## src/rtl/sic_alu_lock_arbiter_pkg.sv

```systemverilog
// Shared types for the SIC/ALU lock arbiter: ALU request/answer, slot owner record,
// and the wrap-aware issue-id age compare reused by other age-ordered arbiters.
package sic_alu_lock_arbiter_pkg;

  localparam int ALU_DATA_W  = 16;
  localparam int OWNER_IDX_W = 8;

  typedef enum logic [1:0] {
    ALU_ADD = 2'd0,
    ALU_SUB = 2'd1,
    ALU_AND = 2'd2,
    ALU_OR  = 2'd3
  } alu_op_e;

  typedef struct packed {
    logic                  valid;
    alu_op_e               op;
    logic [ALU_DATA_W-1:0] a;
    logic [ALU_DATA_W-1:0] b;
  } alu_req_t;

  typedef struct packed {
    logic                  valid;
    logic [ALU_DATA_W-1:0] result;
  } alu_ans_t;

  typedef struct packed {
    logic                   valid;
    logic [OWNER_IDX_W-1:0] idx;
  } alu_owner_t;

  // a is older than b when (a-b), taken at 'width' bits, is negative.
  function automatic logic issue_id_older(input logic [31:0] a,
                                          input logic [31:0] b,
                                          input int unsigned width);
    logic [31:0] diff;
    diff = a - b;
    return diff[width-1];
  endfunction

endpackage

```

## src/rtl/sic_alu_lock_arbiter_age_picker.sv

```systemverilog
// sic_age_picker: combinational one-hot pick of the oldest eligible SIC.
// Age ordering only when SIC_ALU_ARB_AGE_PRIORITY_EN is defined, else lowest index wins.
module sic_age_picker
  import sic_alu_lock_arbiter_pkg::*;
#(
  parameter int NUM_SIC  = 4,
  parameter int ID_WIDTH = 8
) (
  input  logic [NUM_SIC-1:0]  i_elig,
  input  logic [ID_WIDTH-1:0] i_ids [NUM_SIC],
  output logic [NUM_SIC-1:0]  o_pick
);

  logic [NUM_SIC-1:0] w_first;

  // Lowest-index eligible requester.
  always_comb begin : p_first
    logic found;
    found   = 1'b0;
    w_first = '0;
    for (int i = 0; i < NUM_SIC; i++) begin
      w_first[i] = i_elig[i] & ~found;
      found      = found | i_elig[i];
    end
  end

`ifdef SIC_ALU_ARB_AGE_PRIORITY_EN
  logic [NUM_SIC-1:0] w_win;

  // A SIC wins when no other eligible SIC is older, equal ids going to the lower index.
  always_comb begin
    w_win = '0;
    for (int i = 0; i < NUM_SIC; i++) begin
      w_win[i] = i_elig[i];
      for (int j = 0; j < NUM_SIC; j++) begin
        w_win[i] = w_win[i] & ~(i_elig[j] & (j != i) &
                   (issue_id_older(32'(i_ids[j]), 32'(i_ids[i]), ID_WIDTH) |
                    ((i_ids[j] == i_ids[i]) & (j < i))));
      end
    end
  end

  // Wrapped ids can form an age cycle with no winner; fall back to index order then.
  assign o_pick = (|w_win) ? w_win : w_first;
`else
  logic w_unused_ids;

  // Ids carry no meaning in fixed-priority mode.
  always_comb begin
    w_unused_ids = 1'b0;
    for (int i = 0; i < NUM_SIC; i++) begin
      w_unused_ids = w_unused_ids ^ (^i_ids[i]);
    end
  end

  assign o_pick = w_first;
`endif

endmodule

```

## src/rtl/sic_alu_lock_arbiter.sv

```systemverilog
// Lock arbiter sharing NUM_ALU ALUs among NUM_SIC SICs, with op/answer routing.
// Ordering selected by SIC_ALU_ARB_AGE_PRIORITY_EN (age) or fixed low-index priority.
module sic_alu_lock_arbiter
  import sic_alu_lock_arbiter_pkg::*;
#(
  parameter int NUM_SIC  = 4,
  parameter int NUM_ALU  = 2,
  parameter int ID_WIDTH = 8
) (
  input  logic                clk,
  input  logic                rst_n,
  input  logic [NUM_SIC-1:0]  i_req,
  input  logic [ID_WIDTH-1:0] i_req_issue_id [NUM_SIC],
  input  logic [NUM_SIC-1:0]  i_release_lock,
  output logic [NUM_SIC-1:0]  o_grant,
  input  alu_req_t            i_sic_alu_req [NUM_SIC],
  output alu_ans_t            o_sic_alu_ans [NUM_SIC],
  output alu_req_t            o_alu_req_out [NUM_ALU],
  input  alu_ans_t            i_alu_ans_in [NUM_ALU],
  output logic [NUM_ALU-1:0]  o_alu_busy
);

  localparam int IDX_W = (NUM_SIC > 1) ? $clog2(NUM_SIC) : 1;

  logic [NUM_ALU-1:0] r_owner_valid;
  logic [IDX_W-1:0]   r_owner_idx [NUM_ALU];
  logic [NUM_SIC-1:0] r_grant;

  logic [NUM_SIC-1:0] w_elig;
  logic [NUM_SIC-1:0] w_pick [NUM_ALU];
  logic [IDX_W-1:0]   w_pick_idx [NUM_ALU];
  logic [NUM_ALU-1:0] w_nxt_valid;
  logic [IDX_W-1:0]   w_nxt_idx [NUM_ALU];
  logic [NUM_SIC-1:0] w_nxt_grant;

  // r_grant mirrors ownership, so it doubles as the "already owns a slot" mask.
  assign w_elig = i_req & ~r_grant & ~i_release_lock;

  for (genvar k = 0; k < NUM_ALU; k++) begin : g_slot
    logic [NUM_SIC-1:0] w_mask_in;
    logic [NUM_SIC-1:0] w_pick_s;
    logic [NUM_SIC-1:0] w_mask_out;
    logic [IDX_W-1:0]   w_idx_s;

    if (k == 0) begin : g_head
      assign w_mask_in = w_elig;
    end else begin : g_tail
      assign w_mask_in = g_slot[k-1].w_mask_out;
    end

    sic_age_picker #(
      .NUM_SIC  (NUM_SIC),
      .ID_WIDTH (ID_WIDTH)
    ) u_picker (
      .i_elig (w_mask_in),
      .i_ids  (i_req_issue_id),
      .o_pick (w_pick_s)
    );

    // Only a slot free at cycle start consumes its pick.
    assign w_mask_out = r_owner_valid[k] ? w_mask_in : (w_mask_in & ~w_pick_s);

    // One-hot to index.
    always_comb begin
      w_idx_s = '0;
      for (int i = 0; i < NUM_SIC; i++) begin
        w_idx_s = w_idx_s | ({IDX_W{w_pick_s[i]}} & IDX_W'(i));
      end
    end

    assign w_pick[k]     = w_pick_s;
    assign w_pick_idx[k] = w_idx_s;
  end

  // Next owner state: owned slots drop only on their owner's release, free slots take their pick.
  always_comb begin
    w_nxt_valid = r_owner_valid;
    w_nxt_idx   = r_owner_idx;
    w_nxt_grant = '0;
    for (int k = 0; k < NUM_ALU; k++) begin
      if (r_owner_valid[k]) begin
        w_nxt_valid[k] = ~i_release_lock[r_owner_idx[k]];
      end else begin
        w_nxt_valid[k] = |w_pick[k];
        w_nxt_idx[k]   = w_pick_idx[k];
      end
    end
    for (int k = 0; k < NUM_ALU; k++) begin
      for (int i = 0; i < NUM_SIC; i++) begin
        w_nxt_grant[i] = w_nxt_grant[i] | (w_nxt_valid[k] & (w_nxt_idx[k] == IDX_W'(i)));
      end
    end
  end

  // Owner state and registered grant.
  always_ff @(posedge clk or negedge rst_n) begin
    if (!rst_n) begin
      r_owner_valid <= '0;
      r_grant       <= '0;
      for (int k = 0; k < NUM_ALU; k++) begin
        r_owner_idx[k] <= '0;
      end
    end else begin
      r_owner_valid <= w_nxt_valid;
      r_grant       <= w_nxt_grant;
      r_owner_idx   <= w_nxt_idx;
    end
  end

  assign o_grant    = r_grant;
  assign o_alu_busy = r_owner_valid;

  // Zero-latency routing between each owner and its ALU.
  always_comb begin
    for (int k = 0; k < NUM_ALU; k++) begin
      o_alu_req_out[k] = r_owner_valid[k] ? i_sic_alu_req[r_owner_idx[k]] : alu_req_t'('0);
    end
    for (int i = 0; i < NUM_SIC; i++) begin
      o_sic_alu_ans[i] = alu_ans_t'('0);
      for (int k = 0; k < NUM_ALU; k++) begin
        o_sic_alu_ans[i] = o_sic_alu_ans[i] |
          ((r_owner_valid[k] && (r_owner_idx[k] == IDX_W'(i))) ? i_alu_ans_in[k] : alu_ans_t'('0));
      end
    end
  end

  sic_alu_lock_arbiter_chk #(
    .NUM_ALU (NUM_ALU),
    .IDX_W   (IDX_W)
  ) u_chk (
    .clk           (clk),
    .rst_n         (rst_n),
    .i_owner_valid (r_owner_valid),
    .i_owner_idx   (r_owner_idx)
  );

endmodule

// Debug checker: no SIC may own two slots at once.
module sic_alu_lock_arbiter_chk #(
  parameter int NUM_ALU = 2,
  parameter int IDX_W   = 2
) (
  input logic               clk,
  input logic               rst_n,
  input logic [NUM_ALU-1:0] i_owner_valid,
  input logic [IDX_W-1:0]   i_owner_idx [NUM_ALU]
);

  logic w_dup;

  // Pairwise duplicate-owner detection.
  always_comb begin
    w_dup = 1'b0;
    for (int k = 0; k < NUM_ALU; k++) begin
      for (int m = k + 1; m < NUM_ALU; m++) begin
        w_dup = w_dup | (i_owner_valid[k] & i_owner_valid[m] &
                         (i_owner_idx[k] == i_owner_idx[m]));
      end
    end
  end

  a_single_slot_per_sic: assert property (@(posedge clk) disable iff (!rst_n) !w_dup);

endmodule

```

## config.mk

```make
export PLATFORM = asap7
export DESIGN_NAME = sic_alu_lock_arbiter
export DESIGN_NICKNAME = d
export VERILOG_FILES = /design/src/rtl/sic_alu_lock_arbiter_pkg.sv /design/src/rtl/sic_alu_lock_arbiter_age_picker.sv /design/src/rtl/sic_alu_lock_arbiter.sv
export SDC_FILE = /design/constraint.sdc
export NUM_CORES = 1
export LEC_CHECK = 0
export ABC_AREA = 1
export BUFFER_PORTS_ARGS = -buffer_cell BUFx2_ASAP7_75t_R
export CAP_MARGIN = 20
export CELL_PAD_IN_SITES_DETAIL_PLACEMENT = 1
export CELL_PAD_IN_SITES_GLOBAL_PLACEMENT = 1
export CORE_MARGIN = 1
export CORE_UTILIZATION = 30
export CORNER = BC
export CTS_CLUSTER_SIZE = 25
export DETAILED_ROUTE_END_ITERATION = 16
export PLACE_DENSITY_LB_ADDON = 0.1
export SYNTH_ARGS = -nofsm -noshare
export SYNTH_HDL_FRONTEND = slang
export SYNTH_SLANG_ARGS = --single-unit
```

## constraint.sdc

```tcl
# times in ps, capacitances in fF
create_clock -name clk -period 309 [get_ports clk]
set_input_delay 15.45 -clock clk [delete_from_list [all_inputs] [get_ports clk]]
set_output_delay 15.45 -clock clk [all_outputs]
set_load 3 [all_outputs]
```

==> impl_metrics.toml, run 1 <==
[outcome]
status = "finished clean"

[timing]
maxSlewHeadroom_pct = 53.0
worst_pin_slew_ps = 150
grt_setup_unrepaired = "no"
setup_violations = 0
final-max-slew-violation-count = 0
fin_crit_ps = 284
period_share_pct = 91.9
tns_ps = 0
finalHoldViolCount = 0
fin_worst_skew_ps = 1.45
fmax_mhz = 3520
hold-worst-slack_ps = 2.71

[critical_path]
worstPathCellList = "NOR2x1 -> AND2x2 -> AO32x1 -> AO221x1 -> BUFx2"
rrSetupSlack_ps = 74
ff2ff_path_depth = 8
cp-start-kind = "flip-flop"
crit_type = "flip-flop to primary output"
r2r_start = "o_alu_busy[0]"
r2r_end = "o_grant[0]"
crit_slowest_cell = "DFFASRHQNx1"
slowest_delay_ps = 58
arrival_ps = 268
worstSetupEndpointType = "primary output"
cp.required_ps = 294
crit_fanout = 47

[clock_network]
clockBufferDepth = 2
cts.sinks = 10
clk_pin_slew_ps = 11
cts_htree_levels = 1
clk-insertion-delay-late_ps = 35
cts-buffers-inserted = 3
cts_tree = "built"
cts-root-buf = "BUFx4"

[floorplanning]
die_area_um2 = 227
io_pins = 360
die_y_um = 15.1
die_width_um = 15.1
rows = 48
start_util_pct = 30.4
core_um2 = 169

[detailed_routing]
drtIter0Drc = 218
dr.pass1.iters = 4
ant_nets = 0
totalWireLength_um = 2590
vias = 7103
drc = 0
avgRoutedWirePerCell_um = 2.99
viasPerCell = 8.20

[layout]
multi_input_area_um2 = 41.6
area_growth_pct = 47.2
antennaDiodeCount = 0
finalNetCount = 988
drive_above_1_share_pct = 67.4
fill_cells = 1317
final-seq-area_um2 = 3.79
final_common_cell = "BUFx2"
final_area_um2 = 75.5
layout_common_cells = "BUFx2 (329), AO32x1 (122), OA21x2 (103), OR2x2 (57), AO221x1 (35)"

[pwr]
p_per_area_nw_per_um2 = 29600
ir_worst_vdd_v = 0.00645
power_mw = 2.23
p_leak_nw = 46.2

[synthesis]
synthDistinctLibCells = 28
netlist_area_um2 = 51.2
synth_seq_cells = 10
yosysSeqAreaShare_pct = 7.40
synth_warnings = 1
synth.avg_cell_area_um2 = 0.107
postSynthCellCount = 477

[placement]
gp_congestion = 0.578
place_area_um2 = 75.0
port_buffers = 327
dp_hpwl_um = 1950

[global_routing]
grt_pass1_wl_um = 3770
grt_pass1_vias = 6886
grt_max_degree = 91
grt.total_usage_pct = 12.9
grt-ovfl-total = 0

[run]
cap_violations = 0

[min_path]
worstHoldPathType = "primary input to asynchronous set/reset pin"
## cells in the mapped netlist
cell           n  share of area [%]
AO32x1       122                 28
OA21x2       103                 21
BUFx2         59                8.4
OR2x2         57                9.7
AO221x1       35                 10
INVx1         21                1.8
NAND2x1       13                2.2
NOR2x1        13                2.2
DFFASRHQNx1   10                7.4
OAI21x1       10                2.3
AND2x2         5               0.85
AOI21x1        5                1.1
AND3x1         4               0.68
INVx2          3               0.34
AO21x1         2               0.34
AOI211x1       2               0.68
BUFx4f         2               0.46
AOI22x1        1               0.28
BUFx3          1               0.17
BUFx6f         1               0.28
NAND2x2        1               0.28
NAND3x1        1               0.31
NOR2x2         1               0.28
NOR3x1         1               0.31
NOR3x2         1               0.57
TIEHIx1        1              0.085
XOR2x1         1               0.34
XOR2x2         1               0.31
## registers in the layout (all words and copies together) (netlist names)
| name | cells |
|---|---|
| o_grant | 4 |
| o_alu_busy | 2 |
| r_owner_idx | 4 |
## cell families after synthesis
| kind of cell | after synthesis | share of synthesized area (%) |
|---|---|---|
| other | 1 | 0.0853 |
| AO/OA/AOI/OAI | 280 | 63.0 |
| XOR/XNOR | 2 | 0.654 |
| flip-flops | 10 | 7.40 |
| buffers and inverters | 87 | 11.4 |
| AND/OR/NAND/NOR | 97 | 17.5 |
## metal layers
layer / wire [um] / track usage, %
M7: 0 / 0
M6: 0 / 0
M5: 192 / 5.07
M4: 401 / 7.01
M3: 1160 / 25.1
M2: 838 / 26.0
## stage by stage
stage	worst slack, ps	utilization (%)	cells
after floorplan	120	-	486
after global placement	77.4	44.5	861
after detailed placement	75.6	44.5	861
after CTS	37.6	44.7	866
after global routing	9.51	44.7	866
final	25.1	44.7	866
## critical path: cells and delay by family, from the launching register on
kind / cells / cell delay [ps]
simple gates: 2 / 59
compound gates: 2 / 70
flops: 1 / 58
buf+inv: 1 / 18
## repair_timing
action	in CTS	in global routing
setup buffers	0	0
gates resized for setup	0	0
hold buffers	2	0
hold endpoints to repair	10	0
## report_power, final
part	switching (mW)	total, mW	internal [mW]	leakage, nW
sequential	0.0295	0.108	0.0788	1.12
combinational	1.14	2.09	0.947	44.9
clock	0.0152	0.0383	0.0231	0.228
## how the worst max path moves through the flow
stage,from,to,slack (ps)
2_1_floorplan,o_grant[0],o_grant[2],120
3_3_place_gp,o_alu_busy[0],o_alu_req_out[53],77
3_5_place_dp,o_alu_busy[0],o_alu_req_out[68],76
4_1_cts,o_alu_busy[0],o_alu_req_out[68],38
5_1_grt,o_alu_busy[0],o_alu_req_out[51],10
6_report,o_alu_busy[0],o_alu_req_out[51],25
## layout make-up
type,instances,share of cell area [%]
clock buffer,3,0.406
inverter,24,1.45
multi-input combinational,379,55.1
sequential,10,5.02
tap,96,3.71
tie,10,0.580
timing repair buffer,344,33.8
Power figures use the tool's default switching activity.
==> run 2, diff against run 1 <==
--- a/config.mk
+++ b/config.mk
@@ -16,6 +16,7 @@
 export CTS_CLUSTER_SIZE = 25
 export DETAILED_ROUTE_END_ITERATION = 16
 export PLACE_DENSITY_LB_ADDON = 0.1
+export REMOVE_ABC_BUFFERS = 1
 export SYNTH_ARGS = -nofsm -noshare
 export SYNTH_HDL_FRONTEND = slang
 export SYNTH_SLANG_ARGS = --single-unit
==> run 2 against run 1 <==
Sequential share of layout area hardly changed. Sequential cell count stayed put. Utilization decreased by 0.052 points. Global-route usage grew 0.15 points. Worst setup slack worse by 2.8 ps. Clock power is essentially flat. Combinational power is essentially flat. Critical path type unchanged. Critical endpoint is now o_alu_req_out[67]. Largest power group unchanged.
==> impl_metrics.toml, run 2 (synthesis results as in run 1) <==
[min_path]
worstHoldPathType = "primary input to asynchronous set/reset pin"

[critical_path]
rrSetupSlack_ps = 82
arrival_ps = 271
r2r_start = "o_alu_busy[0]"
cp-start-kind = "flip-flop"
worst-path-buf-inv = 1
ff2ff_path_depth = 8
worstSetupEndpointType = "primary output"
crit_fanout = 43
slowest_delay_ps = 59
cp_top_family = "compound AO/OA/AOI/OAI gates"
r2r_end = "o_grant[0]"
worstPathCellList = "NOR2x1 -> AND2x2 -> AO32x1 -> AO221x1 -> BUFx2"
crit_slowest_cell = "DFFASRHQNx1"
cp.required_ps = 294
crit_type = "flip-flop to primary output"

[layout]
drive_above_1_share_pct = 67.4
final_area_um2 = 75.4
fin_util_pct = 44.7
fin_cells = 865
finalNetCount = 987
layout_common_cells = "BUFx2 (329), AO32x1 (122), OA21x2 (103), OR2x2 (57), AO221x1 (35)"
fill_cells = 1304
multi_input_area_um2 = 41.6
final_common_cell = "BUFx2"
area_growth_pct = 47.1
final-seq-area_um2 = 3.79
antennaDiodeCount = 0

[clock_network]
cts_tree = "built"
clk-insertion-delay-late_ps = 35
clk_pin_slew_ps = 10
post-cts-setup-buffer-count = 0
cts.sinks = 10
cts-root-buf = "BUFx4"
cts_htree_levels = 1
cts-buffers-inserted = 3
clockBufferDepth = 2

[timing]
grt_setup_unrepaired = "no"
maxSlewHeadroom_pct = 53.4
period_share_pct = 92.8
hold-worst-slack_ps = 3.17
final-max-slew-violation-count = 0
fin_worst_skew_ps = 0.837
worst_pin_slew_ps = 149
setup_violations = 0
tns_ps = 0
fin_ws_ps = 22.3
finalHoldViolCount = 0
fin_crit_ps = 287
fmax_mhz = 3490

[detailed_routing]
viasPerCell = 8.39
ant_nets = 0
drtIter0Drc = 286
drc = 0
vias = 7257
totalWireLength_um = 2630
avgRoutedWirePerCell_um = 3.05
dr.pass1.iters = 4

[floorplanning]
die_area_um2 = 227
start_util_pct = 30.4
die_width_um = 15.1
core_um2 = 169
die_y_um = 15.1
io_pins = 360
rows = 48

[placement]
pre_cts_ws_ps = 78.2
port_buffers = 327
dp_hpwl_um = 1960
place_area_um2 = 74.9
dp.cells = 860
gp_congestion = 0.582

[pwr]
ir_worst_vdd_v = 0.00778
power_mw = 2.23
p_per_area_nw_per_um2 = 29600
p_leak_nw = 46.2

[run]
cap_violations = 0

[global_routing]
grt_pass1_wl_um = 3780
grt-ovfl-total = 0
grt_pass1_vias = 6945
grt_max_degree = 91
grt.total_usage_pct = 13.1

[outcome]
status = "finished clean"
[run 2: cell type report]
cell class / instances / share of cell area, %
clock buffers: 3 / 0.406
inverters: 24 / 1.45
repair buffers: 343 / 33.7
well taps: 96 / 3.71
tie cells: 10 / 0.580
flip-flops and latches: 10 / 5.03
multi-input cells: 379 / 55.1
[run 2: what timing repair did]
item	in CTS	in global routing
hold endpoints to repair	10	0
hold buffers	2	0
resized for setup	0	0
[run 2: how the worst max path moves through the flow]
stage | from | to | slack [ps] | depth (start not counted)
final | o_alu_busy[0] | o_alu_req_out[67] | 22 | 5
after global routing | o_alu_busy[0] | o_alu_req_out[67] | 22 | 5
after CTS | o_alu_busy[0] | o_alu_req_out[67] | 42 | 5
after detailed placement | o_alu_busy[0] | o_alu_req_out[67] | 78 | 5
after global placement | o_alu_busy[0] | o_alu_req_out[45] | 81 | 5
after floorplan | r_owner_idx[0] | o_grant[2] | -139 | 5
[run 2: per-layer routing]
metal  up-vias  track usage (%)  wire, um
M3         755             25.8      1180
M6           0                0         0
M7           -                0         0
M1        2518                -         -
M5           0             6.41       244
M4         232             4.87       354
M2        3752             26.7       857
[run 2: where the power goes]
part / leakage [nW] / internal [mW] / switching, mW
Combinational: 44.8 / 0.949 / 1.13
Clock: 0.228 / 0.0231 / 0.0154
Sequential: 1.12 / 0.0788 / 0.0332
Total: 46.2 / 1.05 / 1.18
[run 2: worst register-to-register path, stage by stage, from the launching register on]
cell and delay [ps]:
DFFASRHQNx1 59, NOR2x1 18, AND2x2 49, AOI22x1 25, AND2x2 19, NAND2x1 12, NOR2x1 15, NAND2x1 11
OAI21x1 7
==> run 3, diff against run 2 <==
--- a/config.mk
+++ b/config.mk
@@ -16,6 +16,7 @@
 export CTS_CLUSTER_SIZE = 25
 export DETAILED_ROUTE_END_ITERATION = 16
 export PLACE_DENSITY_LB_ADDON = 0.1
+export RECOVER_POWER = 50
 export REMOVE_ABC_BUFFERS = 1
 export SYNTH_ARGS = -nofsm -noshare
 export SYNTH_HDL_FRONTEND = slang
==> run 3 against run 2 <==
Clock power is essentially flat. Sequential share of layout area about the same. Worst hold slack got worse by 0.066 ps. Largest power group unchanged. Final cell count stayed put.
==> impl_metrics.toml, run 3 (synthesis results as in run 1) <==
[critical_path]
crit_slowest_cell = "DFFASRHQNx1"
cp_top_family = "flip-flops"
arrival_ps = 282
rrSetupSlack_ps = 70
worstSetupEndpointType = "primary output"
worst-path-buf-inv = 2
cp-start-kind = "flip-flop"
worstPathCellList = "NOR2x1 -> BUFx3 -> OA21x2 -> AO32x1 -> BUFx2"
crit_fanout = 56
cp.required_ps = 294
crit_type = "flip-flop to primary output"
slowest_delay_ps = 72

[floorplanning]
die_y_um = 15.1
core_um2 = 169
rows = 48
die_area_um2 = 227
io_pins = 360
die_width_um = 15.1
start_util_pct = 30.4

[clock_network]
cts_tree = "built"
clockBufferDepth = 2
clk-insertion-delay-late_ps = 35
cts_htree_levels = 1
cts-buffers-inserted = 3
clk_pin_slew_ps = 10
cts_resized = 0
post-cts-setup-buffer-count = 0
postCtsHoldBufs = 2
cts-root-buf = "BUFx4"
cts.sinks = 10

[pwr]
p_comb_share_pct = 93.3
p_switching_mw = 1.18
clkPwrFrac_pct = 1.7
p_per_area_nw_per_um2 = 29700
ir_worst_vdd_v = 0.00730
power_mw = 2.23
p_int_mw = 1.05
p_leak_nw = 45.9
switching_share_pct = 52.9
power_frac_seq_pct = 5.0

[layout]
antennaDiodeCount = 0
final_common_cell = "BUFx2"
drive_above_1_share_pct = 67.1
area_growth_pct = 46.6
fin_cells = 865
finalNetCount = 987
final_area_um2 = 75.1
layout_common_cells = "BUFx2 (332), AO32x1 (122), OA21x2 (103), OR2x2 (57), AO221x1 (35)"

[global_routing]
grt_max_degree = 91
grt_pass1_vias = 6945
grt.total_usage_pct = 13.1
grt_pass1_wl_um = 3780
m3_usage_pct = 25.8
m2_usage_pct = 26.7
grt_util_m4_pct = 4.87
grt_busiest_layer = "M2"
grt-ovfl-total = 0

[placement]
dp_hpwl_um = 1960
dp.cells = 860
port_buffers = 327
gp_congestion = 0.582
place_area_um2 = 74.9

[detailed_routing]
dr.pass1.iters = 4
totalWireLength_um = 2630
drc = 0
drtIter0Drc = 282
viasPerCell = 8.31
avgRoutedWirePerCell_um = 3.04
vias = 7189
ant_nets = 0

[run]
cap_violations = 0

[timing]
hold-worst-slack_ps = 3.11
fmax_mhz = 3360
worst_pin_slew_ps = 194
fin_worst_skew_ps = 0.837
maxSlewHeadroom_pct = 39.5
fin_crit_ps = 297
final-max-slew-violation-count = 0
setup_violations = 0
finalHoldViolCount = 0
period_share_pct = 96.2
grt_setup_unrepaired = "no"

[min_path]
worstHoldPathType = "primary input to asynchronous set/reset pin"

[outcome]
status = "finished clean"
## run 3: metrics by stage
step                util [%]  setup TNS [ps]  setup WS [ps]
global route            44.5               0           11.4
floorplan                  -           -8669           -139
CTS                     44.7               0           41.6
detailed placement      44.4               0           78.2
global placement        44.4               0           80.8
finish                  44.5               0           11.8
## run 3: final timing paths
path,startpoint,endpoint,cells past startpoint
worst max-delay path,r_owner_idx[1],o_alu_req_out[10],5
worst min-delay path,rst_n,r_owner_idx[0],3
worst max register to register,r_owner_idx[0],o_grant[2],6
worst min register to register,o_alu_busy[1],r_owner_idx[1],2
max in group asynchronous,rst_n,o_grant[0],3
min in group clk,i_release_lock[3],o_alu_busy[0],5
## run 3: worst register-to-register path, stage by stage, from the launching register on
cell	delay, ps
DFFASRHQNx1	45
BUFx3	57
OA21x2	53
OA21x2	14
AOI211x1	17
NOR2x1	24
OAI21x1	14
## run 3: layout make-up
class | count | area (um^2)
Clock buffer | 3 | 0.306
Fill cell | 1309 | 93.5
Inverter | 24 | 1.08
Multi-Input combinational cell | 379 | 41.5
Sequential cell | 10 | 3.79
Tap cell | 96 | 2.80
Tie cell | 10 | 0.437
Timing Repair Buffer | 343 | 25.2
## run 3: layer usage
metal,routed length [um],part of all wire (%)
M7,0,0
M6,0,0
M5,238,9.0
M4,356,14
M3,1180,45
M2,852,32
## run 3: power groups by stage
stage | logic [mW] | clock network (mW) | registers, mW
floorplan | 1.38 | 0 | 0.162
global placement | 2.06 | 0 | 0.113
detailed placement | 2.08 | 0 | 0.114
CTS | 2.08 | 0.0392 | 0.113
global route | 2.15 | 0.0404 | 0.113
finish | 2.08 | 0.0385 | 0.111
